File: src/rtl/amp_scaler_pipe_if.sv
// Sample/gain bus for amp_scaler_pipe; clip_clr/clip_cnt exist only when
// AMP_SCALER_CLIP_CNT_EN is defined.
interface amp_scaler_pipe_if #(
  parameter int DATA_W = 14,
  parameter int GAIN_W = 12
);
  logic [GAIN_W-1:0] gain_mv;
  logic              gain_load;
  logic              din_valid;
  logic [DATA_W-1:0] din;
  logic              dout_valid;
  logic [DATA_W-1:0] dout;
  logic              clip;
  logic              busy;
  logic              pending;
`ifdef AMP_SCALER_CLIP_CNT_EN
  logic              clip_clr;
  logic [15:0]       clip_cnt;
`endif

  modport master (
    output gain_mv, gain_load, din_valid, din,
`ifdef AMP_SCALER_CLIP_CNT_EN
    output clip_clr,
    input  clip_cnt,
`endif
    input  dout_valid, dout, clip, busy, pending
  );

  modport slave (
    input  gain_mv, gain_load, din_valid, din,
`ifdef AMP_SCALER_CLIP_CNT_EN
    input  clip_clr,
    output clip_cnt,
`endif
    output dout_valid, dout, clip, busy, pending
  );
endinterface

File: src/rtl/amp_scaler_pipe.sv
// Pipelined offset-binary amplitude scaler with mV->Q1.15 gain divider and zero-crossing gain update.
// Optional saturating clip counter: define AMP_SCALER_CLIP_CNT_EN.
module amp_scaler_pipe #(
  parameter int DATA_W        = 14,
  parameter int GAIN_W        = 12,
  parameter int FULL_SCALE_MV = 3080,
  parameter int RESET_MV      = 3080,
  parameter int COEF_W        = 16,
  parameter int APPLY_TIMEOUT = 1024
) (
  input  logic             clk,
  input  logic             rst_n,
  amp_scaler_pipe_if.slave bus_io
);
  localparam int FRAC   = 15;
  localparam int DIV_W  = GAIN_W + FRAC;
  localparam int RQ_W   = (FULL_SCALE_MV > 1) ? $clog2(FULL_SCALE_MV) : 1;
  localparam int CNT_W  = $clog2(DIV_W + 1);
  localparam int WT_W   = $clog2(APPLY_TIMEOUT + 1);
  localparam int D_W    = DATA_W + 1;
  localparam int PROD_W = D_W + COEF_W + 1;

  localparam logic [DATA_W-1:0]   MID      = DATA_W'(((2 ** DATA_W) - 1) / 2);
  localparam logic [DATA_W-1:0]   DMAX     = '1;
  localparam logic [COEF_W-1:0]   COEF_MAX = '1;
  localparam logic [63:0]         RESET_RAW  = (64'(RESET_MV) << FRAC) / 64'(FULL_SCALE_MV);
  localparam logic [COEF_W-1:0]   RESET_COEF = (RESET_RAW > 64'(COEF_MAX)) ? COEF_MAX : RESET_RAW[COEF_W-1:0];
  localparam logic [RQ_W:0]       DIVISOR  = (RQ_W + 1)'(FULL_SCALE_MV);
  localparam logic signed [PROD_W:0] RND      = (PROD_W + 1)'(2 ** (FRAC - 1));
  localparam logic signed [PROD_W:0] MID_EXT  = (PROD_W + 1)'(MID);
  localparam logic signed [PROD_W:0] DMAX_EXT = (PROD_W + 1)'(DMAX);

  localparam logic [1:0] ST_IDLE = 2'd0;
  localparam logic [1:0] ST_DIV  = 2'd1;
  localparam logic [1:0] ST_WAIT = 2'd2;

  logic [1:0]        state_q, state_d;
  logic [DIV_W-1:0]  dvd_q, dvd_d, quo_q, quo_d;
  logic [RQ_W-1:0]   rem_q, rem_d;
  logic [CNT_W-1:0]  cnt_q, cnt_d;
  logic [WT_W-1:0]   wait_q, wait_d;
  logic              queued_q, queued_d;
  logic [GAIN_W-1:0] queued_mv_q, queued_mv_d;
  logic [COEF_W-1:0] active_coef_q, active_coef_d;
  logic              prev_neg_q, have_prev_q;

  logic [RQ_W:0]     rem_shift;
  logic              rem_ge, start_div, apply, din_neg, crossing;
  logic [GAIN_W-1:0] start_mv;
  logic [COEF_W-1:0] pend_coef;

  assign rem_shift = {rem_q, dvd_q[DIV_W-1]};
  assign rem_ge    = (rem_shift >= DIVISOR);
  assign pend_coef = (|quo_q[DIV_W-1:COEF_W]) ? COEF_MAX : quo_q[COEF_W-1:0];
  assign din_neg   = (bus_io.din < MID);
  assign crossing  = bus_io.din_valid && have_prev_q && (din_neg != prev_neg_q);

  always_comb begin
    state_d       = state_q;
    dvd_d         = dvd_q;
    rem_d         = rem_q;
    quo_d         = quo_q;
    cnt_d         = cnt_q;
    wait_d        = wait_q;
    queued_d      = queued_q;
    queued_mv_d   = queued_mv_q;
    active_coef_d = active_coef_q;
    apply         = 1'b0;
    start_div     = 1'b0;
    start_mv      = bus_io.gain_mv;
    case (state_q)
      ST_IDLE: start_div = bus_io.gain_load;
      ST_DIV: begin
        dvd_d = dvd_q << 1;
        rem_d = rem_ge ? RQ_W'(rem_shift - DIVISOR) : rem_shift[RQ_W-1:0];
        quo_d = {quo_q[DIV_W-2:0], rem_ge};
        cnt_d = cnt_q + CNT_W'(1);
        if (bus_io.gain_load) begin
          queued_d    = 1'b1;
          queued_mv_d = bus_io.gain_mv;
        end
        // A load queued during the divide supersedes this result outright.
        if (cnt_q == CNT_W'(DIV_W - 1)) begin
          if (bus_io.gain_load || queued_q) begin
            start_div = 1'b1;
            start_mv  = bus_io.gain_load ? bus_io.gain_mv : queued_mv_q;
          end else begin
            state_d = ST_WAIT;
            wait_d  = '0;
          end
        end
      end
      ST_WAIT: begin
        wait_d = wait_q + WT_W'(1);
        if (bus_io.gain_load) begin
          start_div = 1'b1;
        end else if (crossing || (wait_q == WT_W'(APPLY_TIMEOUT - 1))) begin
          apply         = 1'b1;
          active_coef_d = pend_coef;
          state_d       = ST_IDLE;
        end
      end
      default: state_d = ST_IDLE;
    endcase
    if (start_div) begin
      state_d  = ST_DIV;
      dvd_d    = {start_mv, {FRAC{1'b0}}};
      rem_d    = '0;
      quo_d    = '0;
      cnt_d    = '0;
      queued_d = 1'b0;
    end
  end

  always_ff @(posedge clk or negedge rst_n) begin
    if (!rst_n) begin
      state_q       <= ST_IDLE;
      dvd_q         <= '0;
      rem_q         <= '0;
      quo_q         <= '0;
      cnt_q         <= '0;
      wait_q        <= '0;
      queued_q      <= 1'b0;
      queued_mv_q   <= '0;
      active_coef_q <= RESET_COEF;
      prev_neg_q    <= 1'b0;
      have_prev_q   <= 1'b0;
    end else begin
      state_q       <= state_d;
      dvd_q         <= dvd_d;
      rem_q         <= rem_d;
      quo_q         <= quo_d;
      cnt_q         <= cnt_d;
      wait_q        <= wait_d;
      queued_q      <= queued_d;
      queued_mv_q   <= queued_mv_d;
      active_coef_q <= active_coef_d;
      if (bus_io.din_valid) begin
        prev_neg_q  <= din_neg;
        have_prev_q <= 1'b1;
      end
    end
  end

  logic                     v1_q, v2_q, v3_q, clip_q;
  logic signed [D_W-1:0]    d1_q;
  logic [COEF_W-1:0]        coef1_q;
  logic signed [PROD_W-1:0] p2_q;
  logic [DATA_W-1:0]        dout_q;
  logic signed [PROD_W:0]   p_rnd, r_shr, y_full;
  logic [DATA_W-1:0]        y_sat;
  logic                     y_clip;

  always_comb begin
    p_rnd  = (PROD_W + 1)'(p2_q) + RND;
    r_shr  = p_rnd >>> FRAC;
    y_full = r_shr + MID_EXT;
    y_clip = 1'b1;
    if (y_full < 0)             y_sat = '0;
    else if (y_full > DMAX_EXT) y_sat = DMAX;
    else begin
      y_sat  = y_full[DATA_W-1:0];
      y_clip = 1'b0;
    end
  end

  // The sample that triggers the update already sees the new coefficient.
  always_ff @(posedge clk or negedge rst_n) begin
    if (!rst_n) begin
      v1_q    <= 1'b0;
      v2_q    <= 1'b0;
      v3_q    <= 1'b0;
      d1_q    <= '0;
      coef1_q <= '0;
      p2_q    <= '0;
      dout_q  <= MID;
      clip_q  <= 1'b0;
    end else begin
      v1_q <= bus_io.din_valid;
      if (bus_io.din_valid) begin
        d1_q    <= $signed({1'b0, bus_io.din}) - $signed({1'b0, MID});
        coef1_q <= apply ? pend_coef : active_coef_q;
      end
      v2_q <= v1_q;
      if (v1_q) p2_q <= PROD_W'(d1_q) * PROD_W'($signed({1'b0, coef1_q}));
      v3_q <= v2_q;
      if (v2_q) dout_q <= y_sat;
      clip_q <= v2_q & y_clip;
    end
  end

  assign bus_io.dout_valid = v3_q;
  assign bus_io.dout       = dout_q;
  assign bus_io.clip       = clip_q;
  assign bus_io.busy       = (state_q == ST_DIV);
  assign bus_io.pending    = (state_q == ST_WAIT);

`ifdef AMP_SCALER_CLIP_CNT_EN
  logic [15:0] clip_cnt_q;
  always_ff @(posedge clk or negedge rst_n) begin
    if (!rst_n)                                     clip_cnt_q <= '0;
    else if (bus_io.clip_clr)                       clip_cnt_q <= '0;
    else if (v2_q && y_clip && (clip_cnt_q != '1))  clip_cnt_q <= clip_cnt_q + 16'd1;
  end
  assign bus_io.clip_cnt = clip_cnt_q;
`endif
endmodule

File: src/flat_wrapper.sv
// flat-port wrapper written by rule: the top's interface ports become plain ports
module amp_scaler_pipe_flat 
#(
  parameter int DATA_W        = 14,
  parameter int GAIN_W        = 12,
  parameter int FULL_SCALE_MV = 3080,
  parameter int RESET_MV      = 3080,
  parameter int COEF_W        = 16,
  parameter int APPLY_TIMEOUT = 1024
)
  (clk, rst_n, bus_io_gain_mv, bus_io_gain_load, bus_io_din_valid, bus_io_din, bus_io_dout_valid, bus_io_dout, bus_io_clip, bus_io_busy, bus_io_pending);
  amp_scaler_pipe_if #(.DATA_W(DATA_W), .GAIN_W(GAIN_W)) bus_io_i ();
  input  logic clk;
  input  logic rst_n;
  input wire logic [$bits(bus_io_i.gain_mv)-1:0] bus_io_gain_mv;
  input wire logic [$bits(bus_io_i.gain_load)-1:0] bus_io_gain_load;
  input wire logic [$bits(bus_io_i.din_valid)-1:0] bus_io_din_valid;
  input wire logic [$bits(bus_io_i.din)-1:0] bus_io_din;
  output wire logic [$bits(bus_io_i.dout_valid)-1:0] bus_io_dout_valid;
  output wire logic [$bits(bus_io_i.dout)-1:0] bus_io_dout;
  output wire logic [$bits(bus_io_i.clip)-1:0] bus_io_clip;
  output wire logic [$bits(bus_io_i.busy)-1:0] bus_io_busy;
  output wire logic [$bits(bus_io_i.pending)-1:0] bus_io_pending;
  assign bus_io_i.gain_mv = bus_io_gain_mv;
  assign bus_io_i.gain_load = bus_io_gain_load;
  assign bus_io_i.din_valid = bus_io_din_valid;
  assign bus_io_i.din = bus_io_din;
  assign bus_io_dout_valid = bus_io_i.dout_valid;
  assign bus_io_dout = bus_io_i.dout;
  assign bus_io_clip = bus_io_i.clip;
  assign bus_io_busy = bus_io_i.busy;
  assign bus_io_pending = bus_io_i.pending;
  amp_scaler_pipe #(.DATA_W(DATA_W), .GAIN_W(GAIN_W), .FULL_SCALE_MV(FULL_SCALE_MV), .RESET_MV(RESET_MV), .COEF_W(COEF_W), .APPLY_TIMEOUT(APPLY_TIMEOUT)) u_core (.clk(clk), .rst_n(rst_n), .bus_io(bus_io_i));
endmodule
File: config.mk
export PLATFORM = asap7
export DESIGN_NAME = amp_scaler_pipe_flat
export DESIGN_NICKNAME = d
export VERILOG_FILES = /design/src/rtl/amp_scaler_pipe_if.sv /design/src/rtl/amp_scaler_pipe.sv /design/src/flat_wrapper.sv
export SDC_FILE = /design/constraint.sdc
export NUM_CORES = 1
export LEC_CHECK = 0
export BUFFER_PORTS_ARGS = -buffer_cell BUFx2_ASAP7_75t_R
export CAP_MARGIN = 20
export CORE_UTILIZATION = 65
export CORNER = TC
export DETAILED_ROUTE_END_ITERATION = 7
export GPL_TIMING_DRIVEN = 0
export PLACE_DENSITY = 0.85
export RECOVER_POWER = 100
export SLEW_MARGIN = 40
export SYNTH_ARGS = -nofsm -noshare
export SYNTH_HDL_FRONTEND = slang
export SYNTH_SLANG_ARGS = --single-unit
File: constraint.sdc
# times in ps, capacitances in fF
create_clock -name clk -period 1670 [get_ports clk]
set_input_delay 334 -clock clk [delete_from_list [all_inputs] [get_ports clk]]
set_output_delay 334 -clock clk [all_outputs]
set_load 1 [all_outputs]
# Word-level counts from Yosys, hierarchy flattened
# Cells that the tools add are included.
dict set report word_totals {
  ff_bits 196
  inputBits 30
  out_inout_bits 18
  word_cells 95
}
dict set report op_classes {
  add_sub_neg 6
  n_mul 1
  order_cmp 4
  n_eq_ne 12
  mux 38
  n_bitwise 2
  n_reduce_logical 13
}
# operator count
set ops {}
lappend ops {{27-bit 2-to-1 mux} 4}
lappend ops {{12-bit 2-to-1 mux} 7}
lappend ops {{32-bit by 16-bit adder with 33-bit output, second input constant} 1}
lappend ops {{33-bit by 15-bit > comparator with 1-bit output, second input constant} 1}
lappend ops {{33-bit by 1-bit < comparator with 1-bit output, second input constant} 1}
lappend ops {{15-bit by 17-bit multiplier with 32-bit output} 1}
lappend ops {{16-bit 2-to-1 mux} 2}
lappend ops {{14-bit 2-to-1 mux} 2}
lappend ops {{11-bit 2-to-1 mux} 2}
lappend ops {{11-bit case mux with 2 select lines} 1}
lappend ops {{18-bit by 14-bit adder with 19-bit output, second input constant} 1}
lappend ops {{14-bit by 13-bit subtractor with 15-bit output, second input constant} 1}
lappend ops {{14-bit by 13-bit < comparator with 1-bit output, second input constant} 1}
lappend ops {{13-bit by 12-bit >= comparator with 1-bit output, second input constant} 1}
lappend ops {{12-bit subtractor, second input constant} 1}
lappend ops {{11-bit by 1-bit adder with 11-bit output, second input constant} 1}
lappend ops {{11-bit by 10-bit == test with 1-bit output, second input constant} 1}
lappend ops {{1-bit 2-to-1 mux} 11}
lappend ops {{11-bit OR reduction} 1}
lappend ops {{2-bit 2-to-1 mux} 5}
lappend ops {{5-bit 2-to-1 mux} 2}
lappend ops {{3-bit by 1-bit inequality test with 1-bit output, second input constant} 2}
lappend ops {{3-bit by 2-bit inequality test with 1-bit output, second input constant} 2}
lappend ops {{2-bit case mux with 3 select lines} 1}
lappend ops {{17 further kinds} 23}

# Logic depth before layout (Yosys ltp)
# Gate-level depths: netlist (run 1).
dict set report logic_depth {
  depth_word 8
  mapped_depth 25
  mapped_depth_nobuf 23
}

# Worst setup path after synthesis (run 1)
# No wires, ideal clock.
dict set report synth_path {
  path_type {register to register}
  startpoint {register u_core.d1_q[14]}
  endpoint {register u_core.p2_q[24]}
  setup_ps 19.6
  t_arrival_ps 876.0
  required_time_ps 1650.4
  setup_slack_ps 774.5
  stages_incl_launch_ff 24
  n_path_buf 2
  synth_period_minus_slack_ps 895.5
  cell_sequence {DFFASRHQNx1 INVx1 BUFx2 BUFx2 AND2x2 FAx1 INVx1 FAx1 INVx1 FAx1 INVx1 FAx1 FAx1 FAx1 XNOR2x2 OR3x1 OA222x2 OA21x2 OA21x2 OA31x2 MAJx2 OAI22x1 AO211x2 OA211x2}
}
dict set report synth_via {
  elab_chain_cells 1
}
# element line
set synth_rtl {}
lappend synth_rtl {{start, declared} amp_scaler_pipe.sv:146} ;# logic signed [D_W-1:0] d1_q;
lappend synth_rtl {{start signal, assigned} amp_scaler_pipe.sv:181} ;# d1_q <= $signed({1'b0, bus_io.din}) - $signed({1'b0, MID});
lappend synth_rtl {{15-bit by 17-bit multiplier with 32-bit output} amp_scaler_pipe.sv:185} ;# if (v1_q) p2_q <= PROD_W'(d1_q) * PROD_W'($signed({1'b0, coef1_q}));
lappend synth_rtl {{end signal, assigned} amp_scaler_pipe.sv:185}
lappend synth_rtl {{end, declared} amp_scaler_pipe.sv:148} ;# logic signed [PROD_W-1:0] p2_q;
# No other way between the ends.
# A chain may end at the register's enable or synchronous reset.

# Worst setup path after layout (run 1)
# Same ends and word-level chain as after synthesis.

==> flow_summary_export.csv, run 1 <==
group,metric,value,unit
grt,grt_pass1_wl,7050,um
clock_network,tritoncts,"done",
timing,fin_tns_setup,0,ps
placement,port_buffers,47,
drt,drc,0,
drt,postRouteAntennaNets,0,
synth,synth_compound_area_frac,0.145,
job,drv_cap,0,
min_path,hold_class,"flop to flop",
floorplanning,core,350,um2
finish,fin_nets,2247,
synth,synth_area_leaders,"DFFASRHQNx1 27%, FAx1 15%, NOR2x1 11%",
timing,period_share,0.629,
critical_path,crit_path_end_kind,"flop",
drt,via_per_inst,7.04,
synth,yosysSeqAreaShare,0.273,
grt,grt_max_degree,55,
synth,ys_ff_latch,166,
clock_network,clk_pin_slew,19,ps
synth,yosys_warnings,1,
synth,synth-xor-area-share,0.0933,
drt,num_vias,15400,
floorplanning,die-area,435,um2
clock_network,cts_buffers,17,
clock_network,clk_latency,92,ps
clock_network,clockBufferDepth,2,
synth,yosysTopAreaCell,"DFFASRHQNx1",
floorplanning,die_w,20.8,um
timing,clock.fmax,0.952,GHz
timing,setup_violations,0,
synth,synth_top_area_frac,0.273,
clock_network,cts_hold_buf,0,
clock_network,postCtsResizedCells,0,
grt,grt_pass1_vias,15100,
synth,synth_ff_type,"DFFASRHQNx1",
finish,drive_above_1_share,0.264,
critical_path,critPathMaxFanout,10,
outcome,status,"finished, final reports clean",
synth,netlist_instances,1808,
critical_path,required,1740,ps
synth,synth_fa_ha_area_frac,0.168,
drt,drt_iter0_markers,346,
timing,fin_worst_skew,8.98,ps
placement,hpwl,3360,um
drt,post_drt_wl_per_cell,1.88,um
floorplanning,io_pins,48,
timing,hold_viol,0,
synth,yosys.area_share.simple,0.220,
finish,final_util,0.717,
finish,seqCellArea,62.9,um2
synth,postSynthAreaPerCell,0.128,um2
floorplanning,die_h,20.8,um
clock_network,cts_root_buf,"BUFx4",
clock_network,cts_post_setup_buffers_inserted,0,
finish,multiInputGateArea,145,um2
grt,grt_overflow,0,
synth,synth_comb_area_leader,"simple AND/OR/NAND/NOR gates",
finish,antennaDiodeCount,0,
clock_network,cts_sinks,166,
finish,fillers,1751,
placement,finalWeightedCongestion,0.606,
synth,async_flop_share,1.00,
critical_path,path_class,"flop to flop",
synth,yosysUniqueCellTypes,45,
synth,synth_area,231,um2
timing,fin_crit,1050,ps
timing,worst_slew_pin_slew,247,ps
timing,rsz0062_at_grt,"no",
grt,grt_use_total,0.123,
clock_network,cts_max_level,4,
drt,drt-total-wl,4130,um
timing,drv_slew,0,
critical_path,arrival,1120,ps
floorplanning,initial_core_util,0.659,
drt,drt-pass1-iter-count,4,
critical_path,worst_setup_path_start_kind,"flop",
finish,syn2layout_area_growth,8.78,%
floorplanning,rows,69,
timing,max_slew_margin,0.228,
-- cells in the final DEF, fill, tap and decap left out, types with 3 or more instances in the layout --
master,Yosys,layout
MAJx2,24,24
INVx5,0,3
AO21x1,81,82
INVx1,341,341
XNOR2x1,4,4
BUFx3,6,4
INVx3,0,3
AOI21x1,35,35
AO21x2,7,6
AND4x1,12,14
XOR2x2,52,52
NAND2x1,53,53
AOI211x1,3,3
BUFx2,97,151
FAx1,175,175
OAI21x1,20,20
AO221x1,14,14
OR5x1,3,3
TIEHIx1,1,166
AO32x1,3,3
AND3x1,50,50
XNOR2x2,78,78
OR3x1,29,29
OR4x1,14,14
AND5x1,7,7
NOR2x1,289,289
OAI22x1,40,40
AND2x2,52,52
OA31x2,3,3
DFFASRHQNx1,166,166
OR2x2,51,51
BUFx10,0,18
OA211x2,18,18
OA21x2,56,56
-- kinds of logic after synthesis --
| group | Yosys count |
|---|---|
| xor gates and xnor gates | 134 |
| adders and majority gates | 199 |
| other | 1 |
| AOI/OAI and AO/OA | 292 |
| DFF | 166 |
| buffers and inverters | 449 |
| and+or+nand+nor | 567 |
-- final timing paths --
kind                             startpoint                       end  slack (ps)  depth (start not counted)
setup / recovery            u_core.d1_q[14]           u_core.p2_q[24]         620                         23
hold / removal             u_core.dvd_q[26]           u_core.rem_q[0]          54                          1
setup reg to reg            u_core.d1_q[14]           u_core.p2_q[24]         620                         23
hold reg to reg            u_core.dvd_q[26]           u_core.rem_q[0]          54                          1
max in group asynchronous             rst_n  u_core.active_coef_q[15]         948                          4
min in group asynchronous             rst_n  u_core.bus_io.dout_valid         249                          1
-- metal layers --
layer / share of wire / routed length [um] / global-route usage
M2: 0.31 / 1290 / 0.272
M3: 0.57 / 2350 / 0.280
M4: 0.10 / 423 / 0.0236
M5: 0.015 / 62 / 0.0178
M6: 0 / 0 / 0
M7: 0 / 0 / 0
-- layout make-up --
class,count,area share
tie,166,0.0289
inverter,341,0.0594
multi-input combinational,1192,0.576
tap,138,0.0160
buffer,108,0.0322
clock buffer,21,0.0164
sequential,166,0.251
clock inverter,11,0.00592
timing repair buffer,50,0.0145
-- metrics by stage --
step	cells	instance area, um2	hold WS, ps	setup slack [ps]
CTS	2193	253	53.9	615
detailed placement	2161	247	55.1	626
global route	2193	251	53.7	583
global placement	2158	246	55.4	649
finish	2193	251	53.9	620
floorplan	1973	238	53.1	774
-- Yosys cell counts, types with 2 or more instances --
master and instances:
INVx1 341, NOR2x1 289, FAx1 175, DFFASRHQNx1 166, BUFx2 97, AO21x1 81, XNOR2x2 78, OA21x2 56
NAND2x1 53, AND2x2 52, XOR2x2 52, OR2x2 51, AND3x1 50, OAI22x1 40, AOI21x1 35, OR3x1 29
MAJx2 24, OAI21x1 20, OA211x2 18, AO221x1 14, OR4x1 14, AND4x1 12, AND5x1 7, AO21x2 7
BUFx3 6, XNOR2x1 4, AND4x2 3, AO32x1 3, AOI211x1 3, BUFx6f 3, OA31x2 3, OR5x1 3
AO31x2 2, AOI22x1 2, BUFx4f 2, NOR3x1 2, OA22x2 2, OA33x2 2
-- worst max-delay path, stage by stage (launching register included) --
cell and delay, ps:
DFFASRHQNx1 96, INVx1 32, BUFx2 43, BUFx2 40, AND2x2 27, FAx1 42
INVx1 20, FAx1 49, INVx1 23, FAx1 43, INVx1 21, FAx1 72
FAx1 84, FAx1 97, XNOR2x2 46, OR3x1 34, OA222x2 33, OA21x2 21
OA21x2 20, OA31x2 35, MAJx2 41, OAI22x1 33, AO211x2 39, OA211x2 26
-- registers in the layout (all words and copies together), names as in the netlist --
signal,count
u_core.quo_q,27
u_core.p2_q,18
u_core.active_coef_q,16
u_core.coef1_q,16
u_core.d1_q,15
u_core.bus_io.dout,14
u_core.dvd_q,12
u_core.queued_mv_q,12
u_core.rem_q,12
u_core.wait_q,11
u_core.cnt_q,5
u_core.state_q,2
u_core.bus_io.clip,1
u_core.bus_io.dout_valid,1
u_core.have_prev_q,1
u_core.queued_q,1
u_core.v1_q,1
u_core.v2_q,1
Power of run 1 is left out: the tool's default activity adds up to more than one toggle a clock period on the data nets, which glitch-free logic cannot reach.
==> run 2, diff against run 1 <==
ABC_AREA = 1   (was default)
CORE_UTILIZATION = 64   (was 65)
PLACE_DENSITY = 0.84   (was 0.85)
clock period = 1090 ps   (was 1670 ps; I/O delays follow)
==> run 2 against run 1 <==
  * Critical path depth shrank 1
  * First-iteration DRC count rose by 20%
  * Sequential cell count stayed put
  * Wire length is 3.3% higher
  * Via count up 4.4%
  * Die area increased by 5.7%
  * Highest routed layer is now M7
==> flow_summary_export.csv, run 2 <==
group,metric,value,unit
outcome,status,"finished, final reports clean",
drt,drc,0,
floorplanning,core,372,um2
critical_path,r2r_start,"u_core.coef1_q[14]",
critical_path,reg2reg_setup_slack,179,ps
timing,setup_violations,0,
floorplanning,die_h,21.4,um
finish,seqCellArea,62.9,um2
timing,fin_tns_setup,0,ps
timing,worst_slew_pin_slew,320,ps
drt,wl_m3,2490,um
timing,rsz0062_at_grt,"no",
finish,largest_reg_flops,27,
power,p_leak,205,nW
grt,grt_pass1_wl,7240,um
clock_network,cts_hold_buf,0,
finish,syn2layout_area_growth,8.93,%
grt,grt_max_degree,71,
synth,yosysTopAreaCell,"DFFASRHQNx1",
critical_path,reg2reg_depth,22,
placement,port_buffers,47,
synth,synth_ff_type,"DFFASRHQNx1",
placement,place_inst,2331,
floorplanning,rows,71,
grt,grt_overflow,0,
critical_path,crit_path_end_kind,"flop",
clock_network,tritoncts,"done",
drt,top_layer_used,"M7",
drt,post_drt_wl_per_cell,1.80,um
synth,synth_top_area_frac,0.260,
critical_path,critPathMaxFanout,10,
floorplanning,io_pins,48,
critical_path,arrival,982,ps
finish,mostFrequentLayoutCell,"INVx1",
finish,final_cell_mix,"439 x INVx1, 321 x NOR2x1, 175 x FAx1",
clock_network,cts_post_setup_buffers_inserted,0,
synth,yosysSeqAreaShare,0.260,
finish,fillers,1911,
synth,async_flop_share,1.00,
synth,synth_area,242,um2
min_path,hold_class,"flop to flop",
synth,postSynthAreaPerCell,0.122,um2
timing,clock.fmax,1.10,GHz
timing,max_slew_margin,0.00132,
finish,drive_above_1_share,0.219,
clock_network,cts_max_level,4,
power,ir_drop,0.00155,V
clock_network,cts_sinks,166,
floorplanning,initial_core_util,0.650,
drt,drt-pass1-iter-count,4,
timing,drv_slew,0,
drt,drt_iter0_markers,414,
finish,top_register,"u_core.quo_q",
clock_network,cts_buffers,17,
job,drv_cap,0,
grt,grt_pass1_vias,15900,
finish,fin_nets,2413,
clock_network,clk_latency,92,ps
drt,num_vias,16100,
floorplanning,die-area,459,um2
synth,ys_top_cells_by_count,"439 x INVx1, 319 x NOR2x1, 175 x FAx1",
synth,yosys_warnings,1,
timing,fin_crit,911,ps
timing,period_share,0.836,
min_path,hp-start,"u_core.dvd_q[20]",
drt,wl_m4,435,um
timing,hold_viol,0,
drt,via_per_inst,6.82,
critical_path,r2r_end,"u_core.p2_q[27]",
min_path,worstHoldPathCells,1,
critical_path,required,1161,ps
timing,fin_worst_skew,8.87,ps
clock_network,postCtsResizedCells,0,
critical_path,worst_setup_path_start_kind,"flop",
synth,synth_area_leaders,"DFFASRHQNx1 26%, FAx1 15%, NOR2x1 12%",
min_path,min_to,"u_core.dvd_q[20]",
drt,m2_length,1240,um
finish,top_regs,"u_core.quo_q (27), u_core.p2_q (18)",
finish,antennaDiodeCount,0,
finish,instances_no_fill,2363,
clock_network,clockBufferDepth,2,
drt,drt-total-wl,4270,um
placement,hpwl,3580,um
critical_path,path_class,"flop to flop",
synth,yosysUniqueCellTypes,42,
power,finalPower,0.000626,W
clock_network,cts_root_buf,"BUFx4",
floorplanning,die_w,21.4,um
finish,multiInputGateArea,151,um2
synth,synth.most_common_cell,"INVx1",
clock_network,clk_pin_slew,20,ps
drt,postRouteAntennaNets,0,
synth,netlist_instances,1975,
placement,finalWeightedCongestion,0.628,
grt,grt_use_total,0.119,
synth,ys_ff_latch,166,
power,powerDensity,2380,nW/um2
run 2: layout make-up:
| class | count | area share |
|---|---|---|
| Multi-Input combinational cell | 1260 | 0.573 |
| Sequential cell | 166 | 0.239 |
| Inverter | 442 | 0.0736 |
| Buffer | 106 | 0.0305 |
| Tie cell | 166 | 0.0276 |
| Tap cell | 142 | 0.0157 |
| Clock inverter | 15 | 0.0145 |
| Timing Repair Buffer | 49 | 0.0136 |
| Clock buffer | 17 | 0.0128 |
run 2: per-layer routing:
layer  vias to the layer above  GRT usage
M7                           -          0
M6                           2          0
M5                           2     0.0244
M4                          84     0.0228
M3                         968      0.283
M2                        9120      0.242
M1                        5934          -
run 2: cell families after synthesis:
logic type	share of synthesized area
buffers and inverters	0.114
and+or+nand+nor	0.229
xor gates and xnor gates	0.0884
adders and majority gates	0.148
DFF	0.260
other	0.000181
AOI/OAI and AO/OA	0.159
run 2: critical path: stages (launching register included):
cell	delay, ps
DFFASRHQNx1	56
BUFx2	37
BUFx2	53
NOR2x1	28
FAx1	62
INVx1	19
FAx1	38
INVx1	17
FAx1	53
INVx1	17
FAx1	67
FAx1	78
FAx1	78
XOR2x2	51
AND2x2	23
AND4x1	31
AND4x1	29
AO21x1	34
AOI21x1	22
OR3x1	33
NAND2x1	17
XOR2x2	30
AOI21x1	11
run 2: worst max-delay path by stage:
stage          cells past startpoint               to                from  slack, ps
2_1_floorplan                     22  u_core.p2_q[27]  u_core.coef1_q[14]        260
3_3_place_gp                      22  u_core.p2_q[27]  u_core.coef1_q[14]        194
3_5_place_dp                      22  u_core.p2_q[27]  u_core.coef1_q[14]        186
4_1_cts                           22  u_core.p2_q[27]  u_core.coef1_q[14]        180
5_1_grt                           22  u_core.p2_q[27]  u_core.coef1_q[14]        134
6_report                          22  u_core.p2_q[27]  u_core.coef1_q[14]        179
run 2: through the flow:
stage	hold slack (ps)	utilization	setup slack, ps	instance area (um2)
floorplan	54.8	-	260	249
global placement	57.1	0.690	194	256
detailed placement	57.5	0.692	186	257
CTS	57.0	0.712	180	265
global route	58.5	0.708	134	263
finish	57.1	0.708	179	263
run 2: report_power, final:
part           switching [W]  total (W)  leakage (nW)  internal (W)
logic               0.000154   0.000263           171      0.000109
clock network      0.0000875   0.000164          7.82     0.0000766
registers          0.0000233   0.000199          26.3      0.000176
(Power assumes the default switching activity.)
==> run 3, diff against run 2 <==
CORE_UTILIZATION = 58   (was 64)
PLACE_DENSITY = 0.8   (was 0.84)
clock period = 810 ps   (was 1090 ps; I/O delays follow)
==> run 3 against run 2 <==
  * The run now ends with setup timing unresolved
  * Worst setup slack worse by 200 ps
  * Sequential share of layout area fell by 0.99 points
  * Final cell count up 3.3%
  * Die area grew 9.4%
  * Total power up 36%
  * Combinational power increased by 43%
  * Via count increased by 1.6%
  * Worst hold slack worse by 0.68 ps
  * Final area increased by 4.3%
  * First-iteration DRC count is 6.8% lower
  * Non-clock buffer count up 72
==> flow_summary_export.csv, run 3 (synthesis results as in run 2) <==
group,metric,value,unit
finish,fillers,1951,
grt,grt_pass1_vias,15900,
power,ir_drop,0.00177,V
finish,top_regs,"u_core.quo_q (27), u_core.p2_q (18)",
grt,grt_use_total,0.111,
finish,mostFrequentLayoutCell,"INVx1",
clock_network,clockBufferDepth,2,
drt,drc,0,
critical_path,worst_setup_path_start_kind,"flop",
timing,clock.fmax,1.21,GHz
finish,final_cell_mix,"435 x INVx1, 302 x NOR2x1, 175 x FAx1",
power,p_leak,231,nW
placement,finalWeightedCongestion,0.621,
clock_network,cts_root_buf,"BUFx4",
power,finalPower,0.000853,W
clock_network,cts_sinks,166,
critical_path,reg2reg_depth,22,
floorplanning,rows,75,
clock_network,clk_pin_slew,19,ps
outcome,failed_checks,"setup timing",
critical_path,arrival,896,ps
drt,postRouteAntennaNets,0,
timing,worst_slew_pin_slew,283,ps
timing,setup_violations,6,
timing,max_slew_margin,0.117,
finish,final_util,0.666,
clock_network,tritoncts,"done",
drt,via_per_inst,6.70,
timing,fin_worst_skew,11.5,ps
clock_network,clk_latency,93,ps
grt,grt_max_degree,58,
drt,num_vias,16400,
timing,fin_crit,830,ps
floorplanning,die_h,22.4,um
drt,drt-pass1-iter-count,4,
critical_path,path_class,"flop to flop",
drt,post_drt_wl_per_cell,1.83,um
finish,drive_above_1_share,0.254,
clock_network,cts_hold_buf,0,
floorplanning,io_pins,48,
finish,top_register,"u_core.quo_q",
power,powerDensity,3110,nW/um2
finish,antennaDiodeCount,0,
placement,dpl_worst_slack,-83.8,ps
finish,syn2layout_area_growth,13.6,%
timing,drv_slew,0,
placement,port_buffers,47,
floorplanning,die_w,22.4,um
drt,wl_m4,390,um
floorplanning,initial_core_util,0.586,
grt,grt_overflow,0,
floorplanning,die-area,502,um2
clock_network,cts_buffers,17,
floorplanning,core,412,um2
placement,hpwl,3600,um
critical_path,crit_path_end_kind,"flop",
critical_path,critPathMaxFanout,10,
job,drv_cap,0,
finish,largest_reg_flops,27,
grt,grt_pass1_wl,7440,um
drt,drt-total-wl,4480,um
drt,m2_length,1370,um
timing,fin_ws,-19.7,ps
drt,drt_iter0_markers,386,
min_path,hold_class,"flop to flop",
critical_path,required,877,ps
clock_network,cts_max_level,4,
timing,hold_viol,0,
min_path,worstHoldPathCells,1,
outcome,status,"finished with violations",
timing,rsz0062_at_grt,"yes",
drt,wl_m3,2630,um
finish,fin_nets,2485,
timing,period_share,1.02,
timing,fin_tns_setup,-65.3,ps
## run 3: layout make-up
class | count | area, um2 | share of cell area
multi-input combinational | 1260 | 152 | 0.554
clock inverter | 12 | 1.59 | 0.00579
clock buffer | 19 | 3.75 | 0.0137
timing repair buffer | 130 | 11.9 | 0.0434
sequential | 166 | 62.9 | 0.229
tap | 150 | 4.37 | 0.0159
tie | 166 | 7.26 | 0.0265
buffer | 97 | 11.3 | 0.0412
inverter | 442 | 19.4 | 0.0709
## run 3: timing repair
action / 4_1_cts / 5_1_grt
setup buffers: 32 / 48
pin swaps: 23 / 60
setup endpoints to repair: 15 / 18
cloned: 0 / 0
hold endpoints to repair: 0 / 0
resized for setup: 135 / 56
## run 3: path summary, 6_finish.rpt
path,start,end,slack [ps]
worst max-delay path,u_core.d1_q[4],u_core.p2_q[27],-20
worst min-delay path,u_core.dvd_q[19],u_core.dvd_q[19],56
worst max register to register,u_core.d1_q[4],u_core.p2_q[27],-20
worst min register to register,u_core.dvd_q[19],u_core.dvd_q[19],56
max in group asynchronous,rst_n,u_core.active_coef_q[15],242
min in group asynchronous,rst_n,u_core.bus_io.clip,93
## run 3: metrics by stage
stage / cells / instance area (um2) / hold slack (ps)
after global routing: 2442 / 274 / 58.2
after global placement: 2337 / 257 / 56.9
after CTS: 2399 / 270 / 56.1
after detailed placement: 2340 / 258 / 56.6
after floorplan: 2140 / 249 / 54.8
final: 2442 / 274 / 56.5
## run 3: layer usage
| metal | track usage | share of wire | vias to the layer above |
|---|---|---|---|
| M5 | 0.0209 | 0.017 | 6 |
| M2 | 0.230 | 0.31 | 9308 |
| M6 | 0 | 0.00067 | 2 |
| M3 | 0.261 | 0.59 | 880 |
| M1 | - | - | 6081 |
| M4 | 0.0232 | 0.087 | 85 |
| M7 | 0 | 0.00089 | - |
## run 3: critical path, stage by stage, from the launching register on
cell         delay [ps]
DFFASRHQNx1          60
BUFx6f               21
BUFx12f              18
NOR2x2               17
FAx1                 45
INVx1                19
FAx1                 39
INVx1                18
FAx1                 53
INVx1                19
FAx1                 65
FAx1                 76
FAx1                 73
XOR2x2               45
AND2x2               21
AND4x1               34
AND4x1               31
AO21x2               29
AOI21x1              17
OR3x1                32
NAND2x1              16
XOR2x2               30
AOI21x1              12
## run 3: report_power, final
group          leakage (nW)  internal, W  switching [W]
combinational           198     0.000163       0.000212
sequential             26.3     0.000237      0.0000312
clock                  7.36     0.000106       0.000104
